`src/rtl/word_receiver_pkg.sv`:
```
// Shared UART framing constants and the word-assembly FSM encoding
// (package uart_pkg, also used by word_transmitter).
package uart_pkg;

    localparam int NB_BYTE        = 8;
    localparam int NB_DATA        = 32;
    localparam int BYTES_PER_WORD = NB_DATA / NB_BYTE;

    typedef enum logic [0:0] {
        IDLE    = 1'b0,
        COLLECT = 1'b1
    } word_state_e;

endpackage : uart_pkg

```
`src/rtl/word_receiver_if.sv`:
```
// Byte-in / word-out bundle between the UART byte receiver, word_receiver
// and the debug/loader logic.
interface word_receiver_if #(
    parameter int NB_BYTE = 8,
    parameter int NB_DATA = 32
);
    logic [NB_BYTE-1:0] i_rx_data;
    logic               i_rx_done;
    logic               i_rx_32b_enable;
    logic               i_flush;
    logic [NB_BYTE-1:0] o_rx_byte;
    logic               o_rx_done_8b;
    logic [NB_DATA-1:0] o_rx_data;
    logic               o_rx_done_32b;
    logic [1:0]         o_byte_count;
    logic               o_timeout;

    modport slave (
        input  i_rx_data, i_rx_done, i_rx_32b_enable, i_flush,
        output o_rx_byte, o_rx_done_8b, o_rx_data, o_rx_done_32b,
               o_byte_count, o_timeout
    );

    modport master (
        output i_rx_data, i_rx_done, i_rx_32b_enable, i_flush,
        input  o_rx_byte, o_rx_done_8b, o_rx_data, o_rx_done_32b,
               o_byte_count, o_timeout
    );
endinterface : word_receiver_if

```
`src/rtl/word_receiver_timeout.sv`:
```
// rx_timeout_counter: saturating idle counter with a terminal pulse on the
// last allowed cycle. Only used by word_receiver under WORD_RX_TIMEOUT_EN.
module rx_timeout_counter #(
    parameter int TIMEOUT_CYCLES = 250000
) (
    input  logic i_clock,
    input  logic i_reset,
    input  logic i_clear,
    input  logic i_enable,
    output logic o_terminal
);
    localparam int CNT_W = (TIMEOUT_CYCLES > 1) ? $clog2(TIMEOUT_CYCLES) : 1;
    localparam logic [CNT_W-1:0] LAST = CNT_W'(TIMEOUT_CYCLES - 1);

    logic [CNT_W-1:0] r_count;

    // Idle counter: cleared on demand, holds at LAST instead of wrapping
    always_ff @(posedge i_clock) begin
        if (!i_reset) begin
            r_count <= '0;
        end else if (i_clear) begin
            r_count <= '0;
        end else if (i_enable && (r_count != LAST)) begin
            r_count <= r_count + CNT_W'(1);
        end else begin
            r_count <= r_count;
        end
    end

    assign o_terminal = i_enable && (r_count == LAST);

endmodule : rx_timeout_counter

```
`src/rtl/word_receiver.sv`:
```
// Packs received UART bytes into little-endian words while forwarding each
// byte. Optional partial-word timeout: define WORD_RX_TIMEOUT_EN.
module word_receiver
    import uart_pkg::*;
#(
    parameter int NB_DATA        = uart_pkg::NB_DATA,
    parameter int NB_BYTE        = uart_pkg::NB_BYTE,
    parameter int TIMEOUT_CYCLES = 250000
) (
    input  logic            i_clock,
    input  logic            i_reset,
    word_receiver_if.slave  bus
);
    localparam int BPW = NB_DATA / NB_BYTE;
    localparam int CW  = 2;
    localparam logic [CW-1:0] LAST_IDX = CW'(BPW - 1);

    word_state_e        r_state, w_next_state;
    logic [CW-1:0]      r_count, w_next_count;
    logic [NB_DATA-1:0] r_shift, w_next_shift, w_loaded;
    logic [NB_DATA-1:0] r_rx_data, w_next_data;
    logic [NB_BYTE-1:0] r_rx_byte;
    logic               r_done_8b, r_done_32b, r_timeout;
    logic               w_next_done_32b, w_next_timeout;
    logic               w_accept, w_terminal;

    assign w_accept = bus.i_rx_done && bus.i_rx_32b_enable && !bus.i_flush;

`ifdef WORD_RX_TIMEOUT_EN
    rx_timeout_counter #(
        .TIMEOUT_CYCLES (TIMEOUT_CYCLES)
    ) u_timeout (
        .i_clock    (i_clock),
        .i_reset    (i_reset),
        .i_clear    (w_accept || bus.i_flush || !bus.i_rx_32b_enable ||
                     (r_state != COLLECT)),
        .i_enable   (r_state == COLLECT),
        .o_terminal (w_terminal)
    );
`else
    assign w_terminal = 1'b0;
`endif

    // Shift register with the incoming byte dropped into lane r_count
    always_comb begin
        w_loaded = r_shift;
        for (int k = 0; k < BPW; k++) begin
            w_loaded[k*NB_BYTE +: NB_BYTE] = (r_count == CW'(k)) ?
                bus.i_rx_data : r_shift[k*NB_BYTE +: NB_BYTE];
        end
    end

    // Next state: disable beats flush beats byte beats timeout
    always_comb begin
        w_next_state    = r_state;
        w_next_count    = r_count;
        w_next_shift    = r_shift;
        w_next_data     = r_rx_data;
        w_next_done_32b = 1'b0;
        w_next_timeout  = 1'b0;
        if (!bus.i_rx_32b_enable) begin
            w_next_state = IDLE;
            w_next_count = '0;
            w_next_shift = '0;
        end else if (bus.i_flush) begin
            w_next_state = IDLE;
            w_next_count = '0;
        end else if (bus.i_rx_done) begin
            w_next_shift = w_loaded;
            if (r_count == LAST_IDX) begin
                w_next_data     = w_loaded;
                w_next_done_32b = 1'b1;
                w_next_count    = '0;
                w_next_state    = IDLE;
            end else begin
                w_next_count = r_count + CW'(1);
                w_next_state = COLLECT;
            end
        end else if (w_terminal) begin
            w_next_state   = IDLE;
            w_next_count   = '0;
            w_next_timeout = 1'b1;
        end else begin
            w_next_state = r_state;
        end
    end

    // State and output registers
    always_ff @(posedge i_clock) begin
        if (!i_reset) begin
            r_state    <= IDLE;
            r_count    <= '0;
            r_shift    <= '0;
            r_rx_data  <= '0;
            r_rx_byte  <= '0;
            r_done_8b  <= 1'b0;
            r_done_32b <= 1'b0;
            r_timeout  <= 1'b0;
        end else begin
            r_state    <= w_next_state;
            r_count    <= w_next_count;
            r_shift    <= w_next_shift;
            r_rx_data  <= w_next_data;
            r_rx_byte  <= bus.i_rx_done ? bus.i_rx_data : r_rx_byte;
            r_done_8b  <= bus.i_rx_done;
            r_done_32b <= w_next_done_32b;
            r_timeout  <= w_next_timeout;
        end
    end

    assign bus.o_rx_byte     = r_rx_byte;
    assign bus.o_rx_done_8b  = r_done_8b;
    assign bus.o_rx_data     = r_rx_data;
    assign bus.o_rx_done_32b = r_done_32b;
    assign bus.o_byte_count  = r_count;
    assign bus.o_timeout     = r_timeout;

endmodule : word_receiver

```
`src/flat_wrapper.sv`:
```
// flat-port wrapper written by rule: the top's interface ports become plain ports
module word_receiver_flat import uart_pkg::*;
#(
    parameter int NB_DATA        = uart_pkg::NB_DATA,
    parameter int NB_BYTE        = uart_pkg::NB_BYTE,
    parameter int TIMEOUT_CYCLES = 250000
)
  (i_clock, i_reset, bus_i_rx_data, bus_i_rx_done, bus_i_rx_32b_enable, bus_i_flush, bus_o_rx_byte, bus_o_rx_done_8b, bus_o_rx_data, bus_o_rx_done_32b, bus_o_byte_count, bus_o_timeout);
  word_receiver_if #(.NB_BYTE(NB_BYTE), .NB_DATA(NB_DATA)) bus_i ();
  input  logic i_clock;
  input  logic i_reset;
  input wire logic [$bits(bus_i.i_rx_data)-1:0] bus_i_rx_data;
  input wire logic [$bits(bus_i.i_rx_done)-1:0] bus_i_rx_done;
  input wire logic [$bits(bus_i.i_rx_32b_enable)-1:0] bus_i_rx_32b_enable;
  input wire logic [$bits(bus_i.i_flush)-1:0] bus_i_flush;
  output wire logic [$bits(bus_i.o_rx_byte)-1:0] bus_o_rx_byte;
  output wire logic [$bits(bus_i.o_rx_done_8b)-1:0] bus_o_rx_done_8b;
  output wire logic [$bits(bus_i.o_rx_data)-1:0] bus_o_rx_data;
  output wire logic [$bits(bus_i.o_rx_done_32b)-1:0] bus_o_rx_done_32b;
  output wire logic [$bits(bus_i.o_byte_count)-1:0] bus_o_byte_count;
  output wire logic [$bits(bus_i.o_timeout)-1:0] bus_o_timeout;
  assign bus_i.i_rx_data = bus_i_rx_data;
  assign bus_i.i_rx_done = bus_i_rx_done;
  assign bus_i.i_rx_32b_enable = bus_i_rx_32b_enable;
  assign bus_i.i_flush = bus_i_flush;
  assign bus_o_rx_byte = bus_i.o_rx_byte;
  assign bus_o_rx_done_8b = bus_i.o_rx_done_8b;
  assign bus_o_rx_data = bus_i.o_rx_data;
  assign bus_o_rx_done_32b = bus_i.o_rx_done_32b;
  assign bus_o_byte_count = bus_i.o_byte_count;
  assign bus_o_timeout = bus_i.o_timeout;
  word_receiver #(.NB_DATA(NB_DATA), .NB_BYTE(NB_BYTE), .TIMEOUT_CYCLES(TIMEOUT_CYCLES)) u_core (.i_clock(i_clock), .i_reset(i_reset), .bus(bus_i));
endmodule
```
`config.mk`:
```
export PLATFORM = ihp-sg13g2
export DESIGN_NAME = word_receiver_flat
export DESIGN_NICKNAME = d
export VERILOG_FILES = /design/src/rtl/word_receiver_pkg.sv /design/src/rtl/word_receiver_if.sv /design/src/rtl/word_receiver_timeout.sv /design/src/rtl/word_receiver.sv /design/src/flat_wrapper.sv
export SDC_FILE = /design/constraint.sdc
export NUM_CORES = 1
export LEC_CHECK = 0
export BUFFER_PORTS_ARGS = -buffer_cell sg13g2_buf_4
export CORE_UTILIZATION = 55
export CTS_BUF_LIST = sg13g2_buf_16
export CTS_CLUSTER_DIAMETER = 100
export DETAILED_ROUTE_END_ITERATION = 7
export GPL_TIMING_DRIVEN = 0
export PLACE_DENSITY = 0.82
export SETUP_SLACK_MARGIN = 0.3
export SLEW_MARGIN = 20
export SYNTH_ARGS = -nofsm -noshare
export SYNTH_HDL_FRONTEND = slang
export SYNTH_SLANG_ARGS = --single-unit
```
`constraint.sdc`:
```
create_clock -name i_clock -period 1.2 [get_ports i_clock]
set_input_delay 0.06 -clock i_clock [delete_from_list [all_inputs] [get_ports i_clock]]
set_output_delay 0.06 -clock i_clock [all_outputs]
set_load 0.02 [all_outputs]
```
Word-level counts from Yosys, hierarchy flattened
Index checks and enable logic that the tools add are counted.
{ "totals": {"wordCells": 27, "in_bits": 13, "register_bits": 76, "latchBits": 0, "mem_bits_ro": 0, "mem_count": 0, "ramBits": 0, "output_inout_bits": 45} }
{ "op_classes": {"shifts": 0, "bitwise": 4, "n_addsub": 1, "muxes": 7, "div_mod_pow": 0, "reduce_logical": 6, "multipliers": 0, "magnitude_cmp": 0, "eq_ne": 3} }
{ "op_table": {"columns": ["operator", "count"], "rows": [
  ["8-bit two-way mux", 4],
  ["2-bit equality test, second input constant", 2],
  ["2-bit two-way mux", 2],
  ["1-bit NOT", 4],
  ["2-bit AND reduction", 2],
  ["4-bit AND reduction", 1],
  ["4-bit OR reduction", 1],
  ["3-bit OR reduction", 1],
  ["2-bit by 1-bit adder with 2-bit output, second input constant", 1],
  ["2-bit by 1-bit equality test with 1-bit output, second input constant", 1],
  ["2-bit logical NOT", 1],
  ["1-bit two-way mux", 1]
]} }

Longest topological paths before layout
Gate-level depths: netlist (run 1).
{ "logic_depth": {"ltp_word": 3, "ltp_mapped": 7} }

Worst setup path after synthesis (run 1)
Ideal clock, no wire load.
{ "synth_path": {"path_type": "register to register", "startpoint": "register u_core.r_count[1] (netlist: u_core.bus.o_byte_count[1])", "endpoint": "register u_core.r_rx_data[10] (netlist: u_core.bus.o_rx_data[10])", "setup_slack_ps": 188, "setup_time_ps": 117, "required_time_ps": 1083, "t_arrival_ps": 895, "synth_period_minus_slack_ps": 1012, "path_stages_with_launch": 6, "path_cell_list": "dfrbpq_1 -> nand2b_1 -> buf_1 -> mux2_1 -> mux2_1 -> and2_1"} }
{ "synth_via": {"elab_chain_cells": 2} }
{ "synth_lines": {"columns": ["item", "line_no", "rtl"], "rows": [
  ["start, declared", "word_receiver.sv:19", "logic [CW-1:0] r_count, w_next_count;"],
  ["start signal, assigned", "word_receiver.sv:101", "r_count <= w_next_count;"],
  ["2-bit equality test or 2-bit by 1-bit equality test with 1-bit output (tied branches)", "word_receiver.sv:70, word_receiver.sv:48", null],
  ["4-bit AND reduction (no source line) or 8-bit two-way mux (tied branches)", null, null],
  ["end signal, assigned", "word_receiver.sv:103", "r_rx_data <= w_next_data;"],
  ["end, declared", "word_receiver.sv:21", "logic [NB_DATA-1:0] r_rx_data, w_next_data;"]
]} }
Parallel ways exist; a longest one is shown, timed or not.
A chain may end at the register's enable or synchronous reset.

Final worst setup path (run 1)
{ "layout_path": {"startpoint": "register u_core.r_count[1] (netlist: u_core.bus.o_byte_count[1])", "endpoint": "register u_core.r_rx_data[16] (netlist: u_core.bus.o_rx_data[16])"} }
{ "layout_via": {"elab_chain_cells": 2} }
{ "layout_lines": {"columns": ["item", "line_no"], "rows": [
  ["2-bit equality test (on tied branches)", "word_receiver.sv:70, word_receiver.sv:48"],
  ["4-bit AND reduction (no source line) or 8-bit two-way mux (tied branches)", null]
]} }
Parallel ways exist; a longest one is shown, timed or not.

==> results of run 1 <==
[per-stage QoR]
stage                      util  TNS, ns  hold slack [ns]  total power, mW  instance area [µm²]
after floorplan               -        0            0.119             3.24                 6010
after global placement    0.699        0            0.210             3.32                 6820
after detailed placement  0.712    -4.02            0.216             3.34                 6950
after CTS                 0.854        0           0.0405             6.22                 8340
after global routing      0.897        0           0.0445             6.44                 8750
final                     0.897        0           0.0534             6.32                 8750
[worst max-delay path, cell delays in order (launching register included)]
cell      delay [ns]
dfrbpq_2        0.19
and2_1          0.09
buf_2           0.08
nand3_1         0.15
buf_4           0.14
buf_16          0.09
buf_16          0.07
buf_16          0.07
o21ai_1         0.13
[per-layer routing]
metal   part of all wire  wire (µm)
Metal2              0.49       8170
Metal3              0.38       6240
Metal4              0.13       2130
Metal5           0.00079         13
[cells by family after synthesis]
group | synth area share
other | 0.00264
and+or+nand+nor | 0.191
buffers and inverters | 0.0376
muxes | 0.0791
xor gates and xnor gates | 0.00527
AOI/OAI and AO/OA | 0.0791
DFF | 0.605
[registers in the layout, indices dropped and copies added (netlist names)]
| name | flops |
|---|---|
| u_core.bus.o_rx_data | 32 |
| u_core.bus.o_rx_done_8b | 1 |
| u_core.bus.o_rx_byte | 8 |
| u_core.r_shift | 24 |
| u_core.bus.o_rx_done_32b | 1 |
| u_core.bus.o_byte_count | 2 |
[cells in the final DEF (no fill, tap or decap), drive strengths merged]
cell,Yosys,layout
nand2b,1,1
nand2,70,70
nor2,2,2
nor2b,2,2
xnor2,1,1
tiehi,1,68
tielo,1,1
buf,24,143
mux2,24,24
and2,20,20
dlygate4sd3,0,2
xor2,1,1
nor3,2,2
dfrbpq,68,68
nand3,33,33
inv,0,12
o21ai,24,24
a21oi,24,24
[area by class of cell]
type,instances,share of cell area
Sequential cell,68,0.381
Multi-Input combinational cell,204,0.246
Timing Repair Buffer,104,0.175
Clock buffer,17,0.0881
Tie cell,69,0.0572
Buffer,24,0.0446
Clock inverter,12,0.00746
[where the power goes]
part / internal [mW] / total, mW / switching, mW
registers: 3.10 / 3.11 / 0.0102
logic: 0.103 / 0.268 / 0.165
clock network: 2.07 / 2.94 / 0.868
[repair_timing]
action	4_1_cts	5_1_grt
hold buffers	2	0
hold endpoints to repair	1	0
pin swaps	24	40
setup endpoints to repair	56	56
gates resized for setup	50	60
setup buffers	14	14
[how the worst min path moves through the flow]
stage | start | end | slack [ns] | cells after the start
3_5_place_dp | bus_i_flush | u_core.bus.o_byte_count[0]$_SDFFE_PP0P_ | 0.22 | 2
4_1_cts | bus_i_rx_data[7] | u_core.bus.o_rx_data[31]$_SDFFE_PN0P_ | 0.04 | 3
5_1_grt | bus_i_rx_data[4] | u_core.r_shift[20]$_SDFFE_PN0P_ | 0.04 | 3
3_3_place_gp | bus_i_flush | u_core.bus.o_byte_count[0]$_SDFFE_PP0P_ | 0.21 | 2
2_1_floorplan | bus_i_flush | u_core.bus.o_byte_count[0]$_SDFFE_PP0P_ | 0.12 | 1
6_report | bus_i_rx_data[6] | u_core.r_shift[22]$_SDFFE_PN0P_ | 0.05 | 3
==> impl_metrics.json, run 1 <==
{
  "outcome": "finished with violations",
  "failed_checks": "max-fanout violations",
  "synth.area.top_cells": "dfrbpq_1 61%, nand2_1 9.2%, mux2_1 7.9%, nand3_1 5.4%, a21oi_1 4.0%",
  "grtUsagemetal2": 0.281,
  "insertedDiodeCount": 0,
  "worstReg2RegStart": "u_core.bus.o_byte_count[1]$_SDFFE_PP0P_",
  "avgViaCountPerCell": 6.27,
  "use_metal4": 0.00493,
  "crit_fanout": 8,
  "start_util": 0.564,
  "synth_ff_type": "dfrbpq_1",
  "synth_seq_cells": 68,
  "finalSetupViolCount": 0,
  "synth_area_um2": 5500,
  "antenna_left": 0,
  "grt_overflow": 0,
  "die_x_um": 135,
  "dieArea_um2": 18200,
  "dr_total_vias": 3122,
  "busiest_layer": "Metal2",
  "r2r-end": "u_core.bus.o_rx_data[16]$_SDFFE_PN0P_",
  "yosys_warnings": 1,
  "cts.path.max_buffers": 2,
  "crit_type": "reg2reg",
  "relSlewSlack": 0.895,
  "crit_path_end_kind": "flop",
  "skew_ns": 0.00347,
  "clock_latency_ns": 0.21,
  "synthToLayoutAreaGrowth_pct": 59.0,
  "dpl_worst_slack_ns": -0.265,
  "gp_congestion": 0.502,
  "fmax_ghz": 0.855,
  "startpoint": "u_core.bus.o_byte_count[1]$_SDFFE_PP0P_",
  "ir_worst_vdd_uv": 11000,
  "finalHoldViolations": 0,
  "grt_setup_unrepaired": "true",
  "first_pass_iters": 5,
  "ff_latch_area_um2": 3330,
  "p_per_area_nw_per_um2": 722,
  "hp-class": "in2reg",
  "n_fill_cell": 251,
  "htree_levels": 4,
  "synthCells": 298,
  "place_hpwl_um": 8190,
  "yosysTopAreaCell": "dfrbpq_1",
  "finalNonFillerCells": 498,
  "layout.nets": 501,
  "ff2ff_setup_slack_ns": 0.03,
  "grt_pass1_vias": 2814,
  "routedWlPerCell_um": 33.2,
  "ys_top_cells_by_count": "70 x nand2_1, 68 x dfrbpq_1, 33 x nand3_1",
  "synthMostInstantiatedCell": "nand2_1",
  "core_area_um2": 9770,
  "ys_seq_area_frac": 0.605,
  "endpoint": "u_core.bus.o_rx_data[16]$_SDFFE_PN0P_",
  "grt_max_degree": 17,
  "drc": 0,
  "syn_area_per_cell_um2": 18.5,
  "drv_fanout": 1,
  "reg2regPathDepth": 8,
  "clockRootBuffer": "buf_16",
  "worst_slack_ns": 0.0305,
  "die_h_um": 135,
  "cts_tree": "done",
  "cp.required_ns": 1.26,
  "start_kind": "flop",
  "clkSlewWorstSetupHoldPaths_ns": 0.03,
  "cts_sinks": 68,
  "drv_slew": 0,
  "ios": 58,
  "finalCritPeriodShare": 0.975,
  "layout-drive-gt1-share": 0.317,
  "cts_made_buffers": 17,
  "max-cap-violations": 0,
  "synth_top_area_share": 0.605,
  "grt_pass1_wl_um": 20100,
  "dr.first_iter.drc_count": 394,
  "synth_cell_types": 19,
  "cp.arrival_ns": 1.23,
  "worstMarginPinSlew_ns": 0.264,
  "taps": 0,
  "dp_cells": 439,
  "grt_use_metal3": 0.146,
  "grt_use_total": 0.104,
  "portBuffers": 56,
  "antenna_found_initial": 0,
  "wl_um": 16600,
  "num_rows": 26,
  "leakage_nw": 163,
  "multi_input_area_um2": 2160,
  "period_needed_ns": 1.17
}
Note: power is estimated with default switching activity, not from simulation.
==> run 2: changes to the inputs <==
Settings changed: ABC_AREA set to 1, CORE_UTILIZATION 55 to 57.
==> run 2 against run 1 <==
Against the previous run: the flow still finishes with violations (max-fanout violations); via count is 39% higher; total power increased by 9.9%; first-iteration DRC count up 18%; register-to-register slack better by 0.06 ns; hold slack better by 0.070 ns; combinational power rose by 45%; global-route usage increased by 0.72 points; sequential power is 13% higher; sequential share of layout area down 2.2 points; synthesized cell count grew 54%; largest cell class unchanged; largest power group unchanged.
==> impl_metrics.json, run 2 <==
{
  "utilization": 0.904,
  "grt_max_degree": 17,
  "avgViaCountPerCell": 6.40,
  "antenna_found_initial": 0,
  "cts_sinks": 76,
  "clock_latency_ns": 0.22,
  "cp.arrival_ns": 1.20,
  "grt_overflow": 0,
  "start_util": 0.591,
  "yosysTopAreaCell": "dfrbpq_1",
  "grt_pass1_wl_um": 25800,
  "insertedDiodeCount": 0,
  "fmax_ghz": 0.901,
  "wl_um": 21700,
  "layout-drive-gt1-share": 0.323,
  "finalHoldViolations": 0,
  "htree_levels": 4,
  "failed_checks": "max-fanout violations",
  "clockRootBuffer": "buf_16",
  "core_area_um2": 11500,
  "start_kind": "flop",
  "synth_seq_cells": 76,
  "cts_made_buffers": 17,
  "drc": 0,
  "cp.required_ns": 1.29,
  "cts.path.max_buffers": 2,
  "synthCells": 460,
  "synth_cell_types": 17,
  "yosys_warnings": 1,
  "drv_slew": 0,
  "period_needed_ns": 1.11,
  "die_x_um": 144,
  "synth.area.top_cells": "dfrbpq_1 55%, nand2_1 14%, a21oi_1 5.6%, o21ai_1 5.5%, nor2b_1 4.4%",
  "gp_congestion": 0.488,
  "leakage_nw": 190,
  "outcome": "finished with violations",
  "ys_top_cells_by_count": "128 x nand2_1, 76 x dfrbpq_1, 42 x a21oi_1",
  "dr_wl_metal3_um": 7760,
  "antenna_left": 0,
  "drv_fanout": 1,
  "dpl_worst_slack_ns": -0.0980,
  "ir_worst_vdd_uv": 23300,
  "clkSlewWorstSetupHoldPaths_ns": 0.02,
  "ios": 58,
  "crit_type": "reg2reg",
  "p_per_area_nw_per_um2": 669,
  "dieArea_um2": 20800,
  "dr_total_vias": 4343,
  "worst_slack_ns": 0.0896,
  "synth_ff_type": "dfrbpq_1",
  "max-cap-violations": 0,
  "finalCritPeriodShare": 0.925,
  "cts_tree": "done",
  "relSlewSlack": 0.902,
  "most-common-layout-cells": "76 x nand2_1, 76 x tiehi, 74 x dfrbpq_1, 59 x buf_4, 53 x nand2_2",
  "grt_setup_unrepaired": "true",
  "synth_area_um2": 6780,
  "grt_use_total": 0.111,
  "first_pass_iters": 5,
  "hp-class": "in2reg",
  "ys_seq_area_frac": 0.549,
  "portBuffers": 55,
  "worstMarginPinSlew_ns": 0.246,
  "synth_top_area_share": 0.549,
  "dr.first_iter.drc_count": 465,
  "place_hpwl_um": 10800,
  "grt_pass1_vias": 3737,
  "n_fill_cell": 267,
  "routedWlPerCell_um": 31.9,
  "synthMostInstantiatedCell": "nand2_1",
  "die_h_um": 144,
  "num_rows": 28,
  "finalSetupViolCount": 0,
  "skew_ns": 0.0126,
  "taps": 0,
  "wirelength_metal2_um": 10400,
  "wl_metal4_um": 3400,
  "synthToLayoutAreaGrowth_pct": 53.1,
  "crit_path_end_kind": "flop",
  "syn_area_per_cell_um2": 14.7,
  "crit_fanout": 8,
  "layout.nets": 679
}
## run 2: cell types whose count changed after synthesis, sizes merged, moves of 24 or more
cell | before | now
mux2 | 24 | 0
nand3 | 33 | 9
inv | 0 | 31
nor2b | 2 | 33
nand2 | 70 | 129
nor2 | 2 | 29
nand2b | 1 | 32
## run 2: path summary, 6_finish.rpt
kind / endpoint / from / slack [ns] / cells past startpoint
setup reg to reg: u_core.bus.o_rx_data[19]$_SDFFE_PN0P_ / u_core.bus.o_byte_count[1]$_SDFFE_PP0P_ / 0.09 / 10
hold reg to reg: u_core.bus.o_rx_data[24]$_SDFFE_PN0P_ / u_core.bus.o_rx_data[24]$_SDFFE_PN0P_ / 0.30 / 2
hold / removal: u_core.bus.o_byte_count[1]$_SDFFE_PP0P_ / bus_i_flush / 0.12 / 4
setup / recovery: u_core.bus.o_rx_data[19]$_SDFFE_PN0P_ / u_core.bus.o_byte_count[1]$_SDFFE_PP0P_ / 0.09 / 10
## run 2: final cells by class
cell class	instances	area, µm²	share of cell area
Inverter	31	174	0.0168
Multi-Input combinational cell	323	3050	0.294
Clock buffer	17	771	0.0743
Timing Repair Buffer	112	1650	0.159
Tie cell	77	559	0.0538
Buffer	28	368	0.0355
Sequential cell	76	3730	0.359
Clock inverter	15	81.6	0.00787
## run 2: cells by family (layout without fill, tap and decap cells)
family	count (synthesis)	in the layout	share of synthesized area
buffers and inverters	59	203	0.0562
flip-flops	76	76	0.549
other	2	77	0.00214
AO/OA/AOI/OAI	83	83	0.111
AND/OR/NAND/NOR	240	240	0.282
## run 2: repair_timing
action,CTS,global route
setup buffers,15,13
endpoints found under the hold margin,0,0
setup endpoints to repair,65,66
resized for setup,92,84
pin swaps,16,16
hold buffers,0,0
## run 2: where the power goes
group / switching, mW / internal [mW] / total [mW]
clock: 0.961 / 2.08 / 3.04
sequential: 0.0234 / 3.49 / 3.52
combinational: 0.263 / 0.125 / 0.388
## run 2: through the flow
step	power (mW)	area (µm²)	cells	hold slack (ns)	setup TNS, ns
3_5_place_dp	3.82	8350	619	0.291	-1.24
4_1_cts	6.80	9810	666	0.0643	0
2_1_floorplan	3.70	7340	535	0.191	0
5_1_grt	7.08	10400	679	0.101	0
6_report	6.95	10400	679	0.123	0
3_3_place_gp	3.79	8140	590	0.280	0
## run 2: worst max-delay path, stage by stage (launching register included)
cell and delay (ns):
dfrbpq_2 0.21, buf_2 0.09, buf_8 0.07, buf_8 0.08, nand2_2 0.11, buf_8 0.12, nand2_1 0.06, nand2_2 0.08
nand2_1 0.04, nand2_1 0.05, nor2b_1 0.07
## run 2: routing by layer
layer | vias up | global-route usage | part of all wire
Metal1 | 1858 | - | -
Metal2 | 2031 | 0.304 | 0.48
Metal3 | 442 | 0.146 | 0.36
Metal4 | 12 | 0.0176 | 0.16
Metal5 | - | 0 | 0.0032
==> run 3: changes to the inputs <==
==> constraint.sdc (replaced) <==
create_clock -name i_clock -period 1.2 [get_ports i_clock]
set_input_delay 0 -clock i_clock [delete_from_list [all_inputs] [get_ports i_clock]]
set_output_delay 0 -clock i_clock [all_outputs]
set_load 0.02 [all_outputs]
==> run 3 against run 2 <==
Against the previous run: the flow finishes with violations (max-fanout violations, negative setup slack); sequential power hardly changed; global-route usage hardly changed; critical path depth is 1 higher; total power is 0.32% higher; highest routed layer unchanged; largest cell class unchanged; die area stayed put; final cell count is 1.2% higher; worst setup slack worse by 0.17 ns; sequential share of layout area is 0.82 points lower; via count is 3.7% higher.
==> impl_metrics.json, run 3 (synthesis gave the netlist of run 2 again) <==
{
  "postCtsHoldBufs": 0,
  "portBuffers": 55,
  "ff2ff_setup_slack_ns": -0.08,
  "die_x_um": 144,
  "drv_fanout": 1,
  "antenna_found_initial": 0,
  "skew_ns": 0.00408,
  "htree_levels": 4,
  "clkSlewWorstSetupHoldPaths_ns": 0.03,
  "layout.nets": 687,
  "max-cap-violations": 0,
  "ios": 58,
  "grt_pass1_vias": 3755,
  "endpoint": "u_core.bus.o_rx_data[19]$_SDFFE_PN0P_",
  "tns_ns": -0.117,
  "taps": 0,
  "gp_congestion": 0.488,
  "path_cells": "buf_8 -> buf_8 -> buf_16 -> nand2_2 -> buf_8 -> buf_1 -> nand2_1 -> nand2_2 -> nand2_1 -> nand2_1 -> nor2b_1",
  "crit_path_end_kind": "flop",
  "core_area_um2": 11500,
  "clock_latency_ns": 0.22,
  "final_cell_area_um2": 10600,
  "failed_checks": "max-fanout violations, negative setup slack",
  "grt_use_total": 0.112,
  "ir_worst_vdd_uv": 8610,
  "hp-start": "bus_i_flush",
  "crit_type": "reg2reg",
  "dr_total_vias": 4503,
  "place_hpwl_um": 10800,
  "cts_tree": "done",
  "placed_area_um2": 8350,
  "avgViaCountPerCell": 6.55,
  "routedWlPerCell_um": 34.5,
  "grt_pass1_wl_um": 25900,
  "grt_setup_unrepaired": "true",
  "cts_made_buffers": 17,
  "max_stage_delay_ns": 0.21,
  "antenna_left": 0,
  "drv_slew": 0,
  "synthToLayoutAreaGrowth_pct": 56.7,
  "clockRootBuffer": "buf_16",
  "insertedDiodeCount": 0,
  "hp-class": "in2reg",
  "start_kind": "flop",
  "fmax_ghz": 0.780,
  "relSlewSlack": 0.892,
  "layout.cells.most_common": "tiehi",
  "start_util": 0.591,
  "finalCritPeriodShare": 1.07,
  "dieArea_um2": 20800,
  "num_rows": 28,
  "cp.required_ns": 1.27,
  "crit_fanout": 8,
  "worstMarginPinSlew_ns": 0.272,
  "p_per_area_nw_per_um2": 656,
  "period_needed_ns": 1.28,
  "reg2regPathDepth": 11,
  "leakage_nw": 187,
  "grt_overflow": 0,
  "wl_um": 23700,
  "layout-drive-gt1-share": 0.348,
  "finalHoldViolations": 0,
  "dr.first_iter.drc_count": 836,
  "drc": 0,
  "grt_max_degree": 17,
  "cts.path.max_buffers": 2,
  "cts_sinks": 76,
  "r2r-end": "u_core.bus.o_rx_data[19]$_SDFFE_PN0P_",
  "cp_slowest_cell": "dfrbpq_2",
  "die_h_um": 144,
  "outcome": "finished with violations",
  "finalSetupViolCount": 2,
  "most-common-layout-cells": "76 x tiehi, 74 x dfrbpq_1, 65 x nand2_2, 64 x nand2_1, 55 x buf_4",
  "first_pass_iters": 4,
  "worstReg2RegStart": "u_core.bus.o_byte_count[1]$_SDFFE_PP0P_",
  "worst_slack_ns": -0.0818,
  "cp.arrival_ns": 1.35,
  "startpoint": "u_core.bus.o_byte_count[1]$_SDFFE_PP0P_"
}
## run 3: cell types whose count changed in the layout (fill, tap and decap cells not counted), moves of 2 or more
cell / delta
buf_8: +6
nand2_2: +12
a21oi_2: +7
nand2_1: -12
a21oi_1: -7
nor2b_1: +2
buf_1: +6
buf_4: -4
nor2b_2: -2
## run 3: worst max-delay path, delay by kind of cell (launching register included)
family,cells,cell delay [ns]
buf+inv,5,0.41
simple gates,6,0.50
flops,1,0.21
## run 3: area by class of cell
type                       count  area [µm²]
tie                           77         559
timing repair buffer         120        1790
clock buffer                  17         771
sequential                    76        3730
inverter                      31         180
fill                         239         858
multi-input combinational    323        3120
clock inverter                15        81.6
buffer                        28         396
## run 3: routing by layer
layer / vias up / wire, µm / global-route usage / share of wire
Metal5: - / 22 / 0 / 0.00093
Metal4: 3 / 3450 / 0.0154 / 0.15
Metal3: 429 / 8450 / 0.145 / 0.36
Metal2: 2195 / 11800 / 0.309 / 0.50
Metal1: 1876 / - / - / -
## run 3: how the worst min path moves through the flow
stage / slack [ns] / endpoint / cells past startpoint
3_3_place_gp: 0.22 / u_core.bus.o_byte_count[1]$_SDFFE_PP0P_ / 4
5_1_grt: 0.08 / u_core.bus.o_byte_count[1]$_SDFFE_PP0P_ / 4
4_1_cts: 0.004 / u_core.bus.o_byte_count[1]$_SDFFE_PP0P_ / 4
6_report: 0.07 / u_core.bus.o_byte_count[1]$_SDFFE_PP0P_ / 4
3_5_place_dp: 0.23 / u_core.bus.o_byte_count[1]$_SDFFE_PP0P_ / 4
2_1_floorplan: 0.13 / u_core.bus.o_byte_count[0]$_SDFFE_PP0P_ / 3
## run 3: repair_timing
| action | CTS | global route |
|---|---|---|
| gates resized for setup | 90 | 109 |
| pin swaps | 16 | 22 |
| setup buffers | 15 | 21 |
| setup endpoints to repair | 60 | 66 |
## run 3: power breakdown
part	total (mW)	switching [mW]	internal, mW
Sequential	3.52	0.0258	3.49
Combinational	0.406	0.279	0.127
Clock	3.04	0.962	2.08
## run 3: per-stage QoR
step | setup WS [ns] | power, mW | cells | util | hold WS (ns)
5_1_grt | -0.117 | 7.08 | 687 | 0.925 | 0.0802
2_1_floorplan | 0.332 | 3.70 | 535 | - | 0.131
4_1_cts | 0.206 | 6.80 | 666 | 0.854 | 0.00428
6_report | -0.0818 | 6.97 | 687 | 0.925 | 0.0735
3_3_place_gp | 0.126 | 3.79 | 590 | 0.709 | 0.220
3_5_place_dp | -0.0980 | 3.82 | 619 | 0.727 | 0.231
